`config.mk`:
```
export PLATFORM = ihp-sg13g2
export DESIGN_NAME = tl_execute_pipe
export DESIGN_NICKNAME = d
export VERILOG_FILES = /design/src/rtl/tl_execute_pipe.sv
export SDC_FILE = /design/constraint.sdc
export NUM_CORES = 1
export LEC_CHECK = 0
export BUFFER_PORTS_ARGS = -buffer_cell sg13g2_buf_2
export CAP_MARGIN = 10
export CORE_MARGIN = 30
export CORE_UTILIZATION = 39
export CTS_CLUSTER_SIZE = 5
export DETAILED_ROUTE_END_ITERATION = 8
export PLACE_DENSITY_LB_ADDON = 0.25
export SLEW_MARGIN = 30
export SYNTH_ARGS = -nofsm -noshare
export SYNTH_HDL_FRONTEND = slang
export SYNTH_SLANG_ARGS = --single-unit
```
`constraint.sdc`:
```
create_clock -name i_clk -period 10.14 [get_ports i_clk]
set_input_delay 1.014 -clock i_clk [delete_from_list [all_inputs] [get_ports i_clk]]
set_output_delay 1.014 -clock i_clk [all_outputs]
set_load 0.1 [all_outputs]
```
`src/rtl/tl_execute_pipe.sv`:
```
// MIPS execute stage: forwarding muxes, ALU, branch target, EX/MEM register,
// plus an iterative unsigned MULTU/DIVU unit with HI/LO that stalls the front end.
module tl_execute_pipe #(
  parameter int len               = 32,
  parameter int NB_SENIAL_CONTROL = 8,
  parameter int NB_ALU_CONTROL    = 4,
  parameter int NB_REG            = 5
) (
  input  logic                         i_clk,
  input  logic                         i_reset,
  input  logic                         i_valid,
  input  logic                         i_flush,
  input  logic [len-1:0]               i_adder_if,
  input  logic [len-1:0]               i_dato1,
  input  logic [len-1:0]               i_dato2,
  input  logic [len-1:0]               i_sign_extend,
  input  logic [NB_SENIAL_CONTROL-1:0] i_senial_control,
  input  logic [NB_ALU_CONTROL-1:0]    i_alu_control,
  input  logic [NB_REG-1:0]            i_rt,
  input  logic [NB_REG-1:0]            i_rd,
  input  logic [1:0]                   i_fwd_a,
  input  logic [1:0]                   i_fwd_b,
  input  logic [len-1:0]               i_wb_data,
  input  logic [1:0]                   i_md_op,
  input  logic [1:0]                   i_md_read,
  output logic                         o_stall,
  output logic [len-1:0]               o_alu_result,
  output logic [len-1:0]               o_store_data,
  output logic [len-1:0]               o_branch_target,
  output logic                         o_PCSrc,
  output logic [NB_SENIAL_CONTROL-1:0] o_senial_control,
  output logic [NB_REG-1:0]            o_reg_dst
);
  localparam int CW = $clog2(len + 1);
  localparam logic [NB_ALU_CONTROL-1:0] ALU_AND  = 'd0;
  localparam logic [NB_ALU_CONTROL-1:0] ALU_OR   = 'd1;
  localparam logic [NB_ALU_CONTROL-1:0] ALU_ADD  = 'd2;
  localparam logic [NB_ALU_CONTROL-1:0] ALU_XOR  = 'd3;
  localparam logic [NB_ALU_CONTROL-1:0] ALU_SUB  = 'd6;
  localparam logic [NB_ALU_CONTROL-1:0] ALU_SLT  = 'd7;
  localparam logic [NB_ALU_CONTROL-1:0] ALU_SLTU = 'd8;
  localparam logic [NB_ALU_CONTROL-1:0] ALU_NOR  = 'd12;

  logic [len-1:0] op_a, op_bf, op_b, alu_res, res_mux;
  logic           zero, accept, issue;

  logic           busy, md_div;
  logic [CW-1:0]  cnt;
  logic [len-1:0] hi, lo, md_hi, md_lo, md_b, nxt_hi, nxt_lo;
  logic [len:0]   mul_sum, div_shift, div_diff;

  always_comb begin
    case (i_fwd_a)
      2'b01:   op_a = o_alu_result;
      2'b10:   op_a = i_wb_data;
      default: op_a = i_dato1;
    endcase
    case (i_fwd_b)
      2'b01:   op_bf = o_alu_result;
      2'b10:   op_bf = i_wb_data;
      default: op_bf = i_dato2;
    endcase
  end

  assign op_b = i_senial_control[6] ? i_sign_extend : op_bf;

  always_comb begin
    alu_res = '0;
    case (i_alu_control)
      ALU_AND:  alu_res = op_a & op_b;
      ALU_OR:   alu_res = op_a | op_b;
      ALU_ADD:  alu_res = op_a + op_b;
      ALU_XOR:  alu_res = op_a ^ op_b;
      ALU_SUB:  alu_res = op_a - op_b;
      ALU_SLT:  alu_res = {{(len-1){1'b0}}, $signed(op_a) < $signed(op_b)};
      ALU_SLTU: alu_res = {{(len-1){1'b0}}, op_a < op_b};
      ALU_NOR:  alu_res = ~(op_a | op_b);
      default:  alu_res = '0;
    endcase
  end

  assign zero    = (alu_res == '0);
  assign o_stall = busy;
  assign accept  = i_valid && !busy && !i_flush;
  assign issue   = accept && (i_md_op == 2'b01 || i_md_op == 2'b10);

  always_comb begin
    case (i_md_read)
      2'b01:   res_mux = hi;
      2'b10:   res_mux = lo;
      default: res_mux = alu_res;
    endcase
  end

  // One iteration: shift-add for MULTU (md_hi:md_lo accumulates, md_lo holds
  // remaining multiplier bits), restoring step for DIVU (md_hi = partial remainder).
  assign mul_sum   = {1'b0, md_hi} + (md_lo[0] ? {1'b0, md_b} : '0);
  assign div_shift = {md_hi, md_lo[len-1]};
  assign div_diff  = div_shift - {1'b0, md_b};

  always_comb begin
    if (md_div) begin
      if (!div_diff[len]) begin
        nxt_hi = div_diff[len-1:0];
        nxt_lo = {md_lo[len-2:0], 1'b1};
      end else begin
        nxt_hi = div_shift[len-1:0];
        nxt_lo = {md_lo[len-2:0], 1'b0};
      end
    end else begin
      nxt_hi = mul_sum[len:1];
      nxt_lo = {mul_sum[0], md_lo[len-1:1]};
    end
  end

  always_ff @(posedge i_clk or posedge i_reset) begin
    if (i_reset) begin
      busy   <= 1'b0;
      cnt    <= '0;
      hi     <= '0;
      lo     <= '0;
      md_hi  <= '0;
      md_lo  <= '0;
      md_b   <= '0;
      md_div <= 1'b0;
    end else if (issue) begin
      busy   <= 1'b1;
      cnt    <= CW'(len);
      md_hi  <= '0;
      md_lo  <= op_a;
      md_b   <= op_bf;
      md_div <= (i_md_op == 2'b10);
    end else if (busy) begin
      cnt   <= cnt - 1'b1;
      md_hi <= nxt_hi;
      md_lo <= nxt_lo;
      if (cnt == CW'(1)) begin
        busy <= 1'b0;
        hi   <= nxt_hi;
        lo   <= nxt_lo;
      end
    end
  end

  // Bubbles clear only control and PCSrc; data fields hold so forwarding stays stable.
  always_ff @(posedge i_clk or posedge i_reset) begin
    if (i_reset) begin
      o_alu_result     <= '0;
      o_store_data     <= '0;
      o_branch_target  <= '0;
      o_PCSrc          <= 1'b0;
      o_senial_control <= '0;
      o_reg_dst        <= '0;
    end else if (accept) begin
      o_alu_result     <= res_mux;
      o_store_data     <= op_bf;
      o_branch_target  <= i_adder_if + (i_sign_extend << 2);
      o_PCSrc          <= i_senial_control[2] & zero;
      o_senial_control <= i_senial_control;
      o_reg_dst        <= i_senial_control[5] ? i_rd : i_rt;
    end else begin
      o_PCSrc          <= 1'b0;
      o_senial_control <= '0;
    end
  end
endmodule

```
==> flow_summary_export.csv, run 1 <==
group,metric,value,unit
timing,period_share,52.19,%
power_and_ir_drop,power.density,151.0,nW/µm²
synth,ys_seq_area_share,30.35,%
timing,worst_pin_slew,739.9,ps
floorplanning,die-area,159400,µm²
setup_path,path_max_fanout,8,
synth,synthDominantCellAreaShare,30.35,%
cts,cts_setup_buffers,0,
synth,yosys-top-cells-area,"dfrbpq_1, mux2_1, o21ai_1",
synth,yosysWarningCount,1,
timing,drv_fanout,0,
setup_path,worst-endpoint-arrival,5460,ps
cts,htree_levels,3,
cells_and_area,multi_input_area,27360,µm²
power_and_ir_drop,p_total,0.007488,W
min_path,min-delay-path-class,"reg -> reg",
setup_path,cp.buffers_inverters,6,
setup_path,critPathLaunch,"i_fwd_a[1]",
detailed_routing,wirelength,131.6,mm
setup_path,cp-start-kind,"primary input",
timing,hold_viol,0,
setup_path,max_stage_delay,340,ps
cts,cts_resized,0,
floorplanning,row_count,89,
synth,avgSynthCellArea,13.10,µm²
floorplanning,coreArea,114000,µm²
detailed_routing,drt_iter0_markers,1692,
detailed_routing,dr.pass1.iters,7,
flow_run,drv_cap,0,
synth,synth.most_common_cell,"nand2_1",
setup_path,r2r_start,"md_lo[31]",
grt,antenna_found_initial,0,
grt,grt_max_degree,9,
setup_path,crit_required,10310,ps
floorplanning,io_pins,305,
power_and_ir_drop,leakagePower,4292,nW
cells_and_area,drive_gt1_share,10.57,%
detailed_routing,ant_nets,0,
synth,yosys.area.top_type,"dfrbpq_1",
cells_and_area,n_fill_cell,7094,
timing,finalClockSkew,11.31,ps
cts,clkTransAtPathRegs,20,ps
cells_and_area,nNetsFinal,3914,
grt,first_global_vias,24410,
setup_path,crit_type,"in -> reg",
timing,final-max-slew-violation-count,0,
cts,cts_root_buf,"buf_16",
synth,syn_area,44880,µm²
floorplanning,die_w,399.2,µm
synth,synth_common_cells,"nand2_1, o21ai_1, nor2_1, buf_1, dfrbpq_1",
setup_path,r2r_slack,5060,ps
grt,overflow,0,
synth,ys_types,37,
timing,fin_crit,5292,ps
synth,synth_fp_nets,3619,
cts,hold_buffers,0,
cells_and_area,diodes,0,
synth,ys_ff_latch,278,
placement,port_buffers,304,
setup_path,cp_slowest_cell,"nor4_2",
power_and_ir_drop,vdd_drop_max,0.01543,V
cells_and_area,seqCellArea,13620,µm²
cts,cts_tree,"done",
cells_and_area,syn_to_final_growth,10.47,%
setup_path,worst_setup_path_end_kind,"flip-flop",
outcome,outcome,"finished clean",
detailed_routing,post_drt_wl_per_cell,35.39,µm
floorplanning,chipHeight,399.2,µm
placement,gp_congestion,0.5597,
cts,clock_latency,290,ps
setup_path,cp_common_cell,"buf_1",
cells_and_area,post-route-util,43.49,%
timing,rsz0062_at_grt,"false",
setup_path,crit_family,"simple AND/OR/NAND/NOR gates",
timing,slew_headroom,70.49,%
min_path,holdCritStartpoint,"o_branch_target[16]",
floorplanning,num_tap_cells,0,
detailed_routing,viasPerCell,6.692,
cts,clkSinkCount,278,
timing,finalSetupTns,0,ps
cts,numCtsBuffers,65,
detailed_routing,via_count,24890,
cts,clockBufferDepth,3,
synth,synthFlopType,"dfrbpq_1",
floorplanning,start_util,39.37,%
timing,setup_viol,0,
placement,hpwl,109.1,mm
synth,synth_cells,3425,
detailed_routing,remaining_drc_errors,0,
grt,grt_pass1_wl,189.1,mm
grt,grtUsageTotal,10.41,%
timing,fmax,0.1890,GHz
-- flip-flops by register name (all words and copies together), names as in the netlist, 32 cells and up --
signal           count
md_lo               32
hi                  32
md_b                32
o_branch_target     32
lo                  32
o_alu_result        32
md_hi               32
o_store_data        32
-- worst reg2reg max path, stage by stage, from the launching register on --
cell and delay, ps:
dfrbpq_1 290, nor2b_2 140, a221oi_1 170, o21ai_1 190
nand3_1 110, a221oi_1 260, a221oi_1 240, o21ai_1 340
a221oi_1 170, a221oi_1 310, nor3_1 160, nor4_1 340
nor4_1 150, nor3_2 160, nand3_1 100, a21o_1 160
a22oi_1 200, or4_1 160, and4_1 230, and2_2 170
buf_1 210, buf_1 240, nor2_2 80, xnor2_1 90
mux2_1 160, o21ai_1 100
-- power by group --
group	switching [W]	internal, W	total, W
Combinational	0.00237	0.00124	0.00361
Clock	0.000417	0.000929	0.00135
Sequential	0.000326	0.00220	0.00253
Total	0.00311	0.00437	0.00749
-- final timing paths --
check	depth (start not counted)	to
worst max-delay path	26	o_PCSrc
worst min-delay path	2	o_branch_target[16]
worst max register to register	25	hi[4]
worst min register to register	2	o_branch_target[16]
max in group asynchronous	6	o_store_data[21]
min in group asynchronous	2	lo[14]
-- layer usage --
metal   global-route usage, %  wire length (µm)  vias to the layer above
Metal2                  23.65             63330                    11750
Metal3                  18.27             63070                      668
Metal4                0.01574              4382                       43
Metal1                      -                 -                    12420
Metal5                 0.1508               852                        -
-- through the flow --
| step | instance area, µm² | hold WS (ps) | std cells | setup slack, ps |
|---|---|---|---|---|
| after detailed placement | 46630 | 275.4 | 3653 | 4634 |
| after global placement | 46630 | 271.8 | 3653 | 4776 |
| final | 49580 | 280.6 | 3719 | 4848 |
| after global routing | 49580 | 297.6 | 3719 | 4521 |
| after CTS | 49580 | 282.4 | 3719 | 4968 |
| after floorplan | 44880 | 262.3 | 3425 | 4226 |
-- cell type report --
class                   count  area share (%)
repair buffers            605           9.968
clock inverters             1         0.01464
clock buffers              65           5.947
multi-input cells        2641           55.18
inverters                 129           1.420
flip-flops and latches    278           27.47
-- logic make-up after synthesis --
family	Yosys count	share of synthesized area, %
and+or+nand+nor	1265	23.54
AOI/OAI and AO/OA	893	19.79
buffers and inverters	506	8.693
DFF	278	30.35
muxes	248	10.03
xor gates and xnor gates	235	7.601
-- cells in the final DEF (no fill, tap or decap), drive strengths merged, types with 116 or more instances in the layout --
cell type	n
buf	670
nand2	408
o21ai	379
nor2	319
a21oi	279
dfrbpq	278
mux2	248
xnor2	175
inv	130
nand2b	120
a22oi	116
No activity file was read; power rests on OpenSTA's default activity.
==> inputs of run 2 (changes only) <==
ABC_AREA = 1   (was not set)
clock period = 4.5 ns   (was 10.14 ns; I/O delays follow)
==> run 2 against run 1 <==
Hold slack gained 9.9 ps. First-iteration DRC count shrank 30%. Routed wire length fell by 20%. Die area down 12%. Clock-buffer cell count is the same. Via count is 15% lower. Sequential power increased by 30%. Total power down 6.0%. Utilization up 0.66 points. Global-route usage down 0.95 points. Cell count shrank 7.5%. Non-clock buffer count is 47 lower.
==> flow_summary_export.csv, run 2 <==
group,metric,value,unit
outcome,outcome,"finished clean",
timing,setup_viol,0,
floorplanning,start_util,39.16,%
cells_and_area,n_fill_cell,6236,
synth,yosysWarningCount,1,
synth,synth_cells,3041,
cells_and_area,nNetsFinal,3636,
timing,period_share,91.15,%
detailed_routing,remaining_drc_errors,0,
setup_path,cp_common_cell,"nand3_1",
floorplanning,die_w,374.7,µm
flow_run,drv_cap,0,
synth,synthFlopType,"dfrbpq_1",
setup_path,max_stage_delay,230,ps
detailed_routing,wirelength,105.2,mm
detailed_routing,via_count,21220,
cells_and_area,diodes,0,
placement,hpwl,88.07,mm
setup_path,crit_required,4660,ps
timing,drv_fanout,0,
grt,first_global_vias,21290,
cts,cts_resized,0,
floorplanning,num_tap_cells,0,
cts,clockBufferDepth,3,
detailed_routing,ant_nets,0,
placement,gp_congestion,0.5651,
cts,htree_levels,3,
synth,yosys-top-cells-area,"dfrbpq_1, nand2_1, nor2_1",
synth,synth_fp_nets,3235,
placement,placed_area,40590,µm²
timing,fin_crit,4102,ps
cells_and_area,drive_gt1_share,14.94,%
cts,cts_tree,"done",
placement,port_buffers,304,
power_and_ir_drop,vdd_drop_max,0.009692,V
timing,worst_pin_slew,683.5,ps
grt,grtUsageTotal,9.458,%
synth,ys_types,35,
cts,clkTransAtPathRegs,20,ps
synth,synth.most_common_cell,"nand2_1",
floorplanning,chipHeight,374.7,µm
setup_path,path_max_fanout,7,
synth,avgSynthCellArea,12.70,µm²
timing,hold_viol,0,
floorplanning,coreArea,98640,µm²
floorplanning,row_count,83,
grt,overflow,0,
timing,finalSetupTns,0,ps
setup_path,worst-endpoint-arrival,4260,ps
setup_path,worst_setup_path_end_kind,"flip-flop",
detailed_routing,viasPerCell,6.166,
power_and_ir_drop,leakagePower,3645,nW
synth,ys_seq_area_share,35.26,%
timing,finalClockSkew,10.62,ps
power_and_ir_drop,power.density,161.5,nW/µm²
timing,final-max-slew-violation-count,0,
setup_path,critPathLaunch,"md_hi[0]",
floorplanning,io_pins,305,
synth,synthDominantCellAreaShare,35.26,%
cts,numCtsBuffers,65,
detailed_routing,dr.pass1.iters,5,
floorplanning,die-area,140400,µm²
grt,grt_pass1_wl,154.6,mm
min_path,min-delay-path-class,"reg -> reg",
setup_path,crit_type,"reg -> reg",
setup_path,cp_slowest_cell,"dfrbpq_1",
synth,syn_area,38630,µm²
cells_and_area,final_cell_mix,"nand2_1, nor2_1, buf_2, dfrbpq_1, inv_1",
timing,fmax,0.2438,GHz
grt,grt_max_degree,9,
synth,ys_ff_latch,278,
timing,slew_headroom,72.74,%
cells_and_area,syn_to_final_growth,12.76,%
detailed_routing,post_drt_wl_per_cell,30.59,µm
synth,synth_common_cells,"nand2_1, nor2_1, dfrbpq_1, inv_1, a21oi_1",
synth,yosys.area.top_type,"dfrbpq_1",
detailed_routing,drt_iter0_markers,1178,
timing,rsz0062_at_grt,"false",
min_path,holdCritStartpoint,"hi[6]",
cts,clkSinkCount,278,
cells_and_area,stdcell_area,43550,µm²
cells_and_area,final_common_cell,"nand2_1",
setup_path,r2r_start,"md_hi[0]",
cts,cts_root_buf,"buf_16",
grt,antenna_found_initial,0,
setup_path,cp-start-kind,"flip-flop",
cts,clock_latency,290,ps
==> run 2: area by class of cell <==
type / count / area [µm²] / area share (%)
clock buffer: 65 / 2948 / 6.769
clock inverter: 1 / 7.258 / 0.01666
inverter: 283 / 1598 / 3.670
multi-input combinational: 2256 / 20750 / 47.64
sequential: 278 / 13620 / 31.27
timing repair buffer: 558 / 4632 / 10.64
==> run 2: worst max-delay path, delay by kind of cell (launching register included) <==
kind / cells / cell delay [ps]
buf+inv: 2 / 370
compound gates: 2 / 160
simple gates: 37 / 2870
flops: 1 / 230
xor+xnor: 2 / 320
==> run 2: kinds of logic (layout without fill, tap and decap cells) <==
logic type / Yosys count / count (layout) / share of synthesized area (%)
DFF: 278 / 278 / 35.26
muxes: 70 / 70 / 3.288
and+or+nand+nor: 1514 / 1514 / 31.69
AOI/OAI and AO/OA: 602 / 602 / 16.11
xor gates and xnor gates: 70 / 70 / 2.631
buffers and inverters: 507 / 907 / 11.03
==> run 2: report_power, final <==
group | switching [W] | internal, W
registers | 0 | 0.00328
clock network | 0.000920 | 0.00209
logic | 0.000495 | 0.000243
==> run 2: repair_timing <==
action,CTS,global route
setup buffers,0,1
setup endpoints to repair,0,1
hold endpoints to repair,0,0
hold buffers,0,0
==> run 2: worst paths after layout <==
check / slack [ps] / depth (start not counted) / end
min reg2reg: 290 / 2 / hi[6]
min: 290 / 2 / hi[6]
max reg2reg: 400 / 43 / md_hi[2]
max: 400 / 43 / md_hi[2]
min in group asynchronous: 620 / 3 / o_branch_target[14]
max in group asynchronous: 2820 / 7 / o_store_data[6]
==> run 2: metrics by stage <==
step           instances  utilization, %  power, W  setup slack, ps  hold WS, ps
2_1_floorplan       3041               -  0.003841            932.2        267.4
3_3_place_gp        3374           41.15  0.004032            269.5        277.1
3_5_place_dp        3374           41.15  0.004031            219.9        283.6
4_1_cts             3440           44.15  0.007036            440.7        252.2
5_1_grt             3441           44.16  0.007225            17.37        259.6
6_report            3441           44.16  0.007036            398.2        290.5
==> run 2: metal layers <==
metal	wire, µm	track usage [%]
Metal4	3870	0.1743
Metal3	51300	16.80
Metal2	49970	21.24
Metal5	108	0
==> inputs of run 3 (changes only) <==
CORE_UTILIZATION = 54   (was 39)
SLEW_MARGIN = 20   (was 30)
==> run 3 against run 2 <==
Clock power shrank 6.6%. Fmax down 1.3%. Die area down 24%. Register-to-register slack got worse by 50 ps. Critical endpoint is now hi[3]. Largest power group unchanged. Highest routed layer unchanged.
==> flow_summary_export.csv, run 3 (synthesized netlist as in run 2, its figures left out) <==
group,metric,value,unit
outcome,outcome,"finished clean",
floorplanning,start_util,54.70,%
cells_and_area,nNetsFinal,3638,
cts,htree_levels,3,
cts,cts_root_buf,"buf_8",
floorplanning,chipHeight,327.5,µm
floorplanning,die-area,107200,µm²
cts,cts_tree,"done",
setup_path,path_max_fanout,7,
timing,slew_headroom,73.85,%
power_and_ir_drop,power.density,157.9,nW/µm²
cells_and_area,diodes,0,
power_and_ir_drop,p_comb_share,10.9,%
grt,grt_pass1_wl,155.8,mm
grt,first_global_vias,21680,
floorplanning,io_pins,305,
detailed_routing,via_count,22550,
timing,hold_viol,0,
power_and_ir_drop,swShare,20.27,%
setup_path,worst_setup_path_end_kind,"flip-flop",
placement,gp_congestion,0.6045,
power_and_ir_drop,intPower,0.005460,W
cells_and_area,drive_gt1_share,14.96,%
cts,numCtsBuffers,65,
floorplanning,num_tap_cells,0,
detailed_routing,drt-metal2-wl,48.47,mm
grt,overflow,0,
timing,setup_viol,0,
cts,clockBufferDepth,3,
timing,fmax,0.2407,GHz
power_and_ir_drop,vdd_drop_max,0.008008,V
detailed_routing,remaining_drc_errors,0,
timing,period_share,92.32,%
setup_path,cp-start-kind,"flip-flop",
detailed_routing,dr.pass1.iters,5,
detailed_routing,drt_iter0_markers,1735,
setup_path,cp_common_cell,"nand3_1",
detailed_routing,viasPerCell,6.550,
timing,drv_fanout,0,
setup_path,cp_slowest_cell,"xnor2_1",
setup_path,crit_required,4730,ps
detailed_routing,metal3_length,48.33,mm
power_and_ir_drop,p_sw,0.001389,W
grt,grt_max_degree,9,
grt,antenna_found_initial,0,
cells_and_area,final_common_cell,"nand2_1",
timing,finalClockSkew,16.45,ps
detailed_routing,wl_metal4,7.873,mm
setup_path,worst-endpoint-arrival,4380,ps
grt,grtUsageTotal,12.39,%
power_and_ir_drop,clkPwrFrac,41.2,%
placement,hpwl,87.03,mm
timing,fin_crit,4154,ps
cts,clkTransAtPathRegs,20,ps
setup_path,crit_type,"reg -> reg",
power_and_ir_drop,leakagePower,1942,nW
floorplanning,coreArea,70620,µm²
cts,clkSinkCount,278,
cells_and_area,post-route-util,61.44,%
timing,holdWs,253.5,ps
detailed_routing,ant_nets,0,
detailed_routing,post_drt_wl_per_cell,30.50,µm
cells_and_area,final_cell_mix,"nand2_1, nor2_1, buf_2, dfrbpq_1, inv_1",
cts,clock_latency,350,ps
timing,worst_pin_slew,655.7,ps
power_and_ir_drop,power_frac_seq,47.9,%
cells_and_area,syn_to_final_growth,12.33,%
detailed_routing,wirelength,105.0,mm
setup_path,max_stage_delay,270,ps
timing,final-max-slew-violation-count,0,
floorplanning,die_w,327.5,µm
flow_run,drv_cap,0,
placement,port_buffers,304,
floorplanning,row_count,70,
min_path,min-delay-path-class,"in -> reg",
-- run 3: final timing paths --
kind                                      from             endpoint  slack [ps]  depth (start not counted)
setup / recovery                       md_b[1]                hi[3]         350                         43
hold / removal             i_senial_control[4]  o_senial_control[4]         250                          2
setup reg to reg                       md_b[1]                hi[3]         350                         43
hold reg to reg             o_branch_target[2]   o_branch_target[2]         290                          2
max in group asynchronous              i_reset   o_branch_target[0]        2710                          7
min in group asynchronous              i_reset  o_branch_target[29]         490                          2
-- run 3: area by class of cell --
class / count / area, µm²
fillers: 3872 / 27230
inverters: 283 / 1598
multi-input cells: 2256 / 20750
flip-flops and latches: 278 / 13620
repair buffers: 560 / 4659
clock buffers: 65 / 2752
clock inverters: 1 / 7.258
-- run 3: power by group through the flow --
stage                     Sequential, W  Clock [W]  Combinational (W)
after floorplan                 0.00332          0           0.000518
after detailed placement        0.00330          0           0.000725
after CTS                       0.00328    0.00282           0.000729
after global routing            0.00328    0.00292           0.000816
after global placement          0.00330          0           0.000702
final                           0.00328    0.00282           0.000747
-- run 3: metrics by stage --
| stage | instance area (µm²) | power, W | std cells | setup slack [ps] | setup TNS (ps) |
|---|---|---|---|---|---|
| finish | 43390 | 0.006851 | 3443 | 345.7 | 0 |
| global placement | 40530 | 0.004006 | 3367 | 432.2 | 0 |
| CTS | 43290 | 0.006826 | 3433 | 247.1 | 0 |
| floorplan | 38630 | 0.003841 | 3041 | 932.2 | 0 |
| global route | 43390 | 0.007016 | 3443 | -9.756 | -24.00 |
| detailed placement | 40530 | 0.004030 | 3367 | 244.5 | 0 |
-- run 3: layer usage --
metal	part of all wire, %	track usage, %
Metal3	46	20.67
Metal4	7.5	0.6638
Metal5	0.33	0.009536
Metal2	46	29.08
-- run 3: timing repair --
action,4_1_cts,5_1_grt
setup buffers,0,10
hold buffers,0,0
setup endpoints to repair,0,66
resized for setup,0,2
-- run 3: worst max-delay path, delay by kind of cell (launching register included) --
kind                      cells  cell delay [ps]
DFF                           1              240
xor gates and xnor gates      2              390
and+or+nand+nor              37             3020
buffers and inverters         2              260
AOI/OAI and AO/OA             2              140
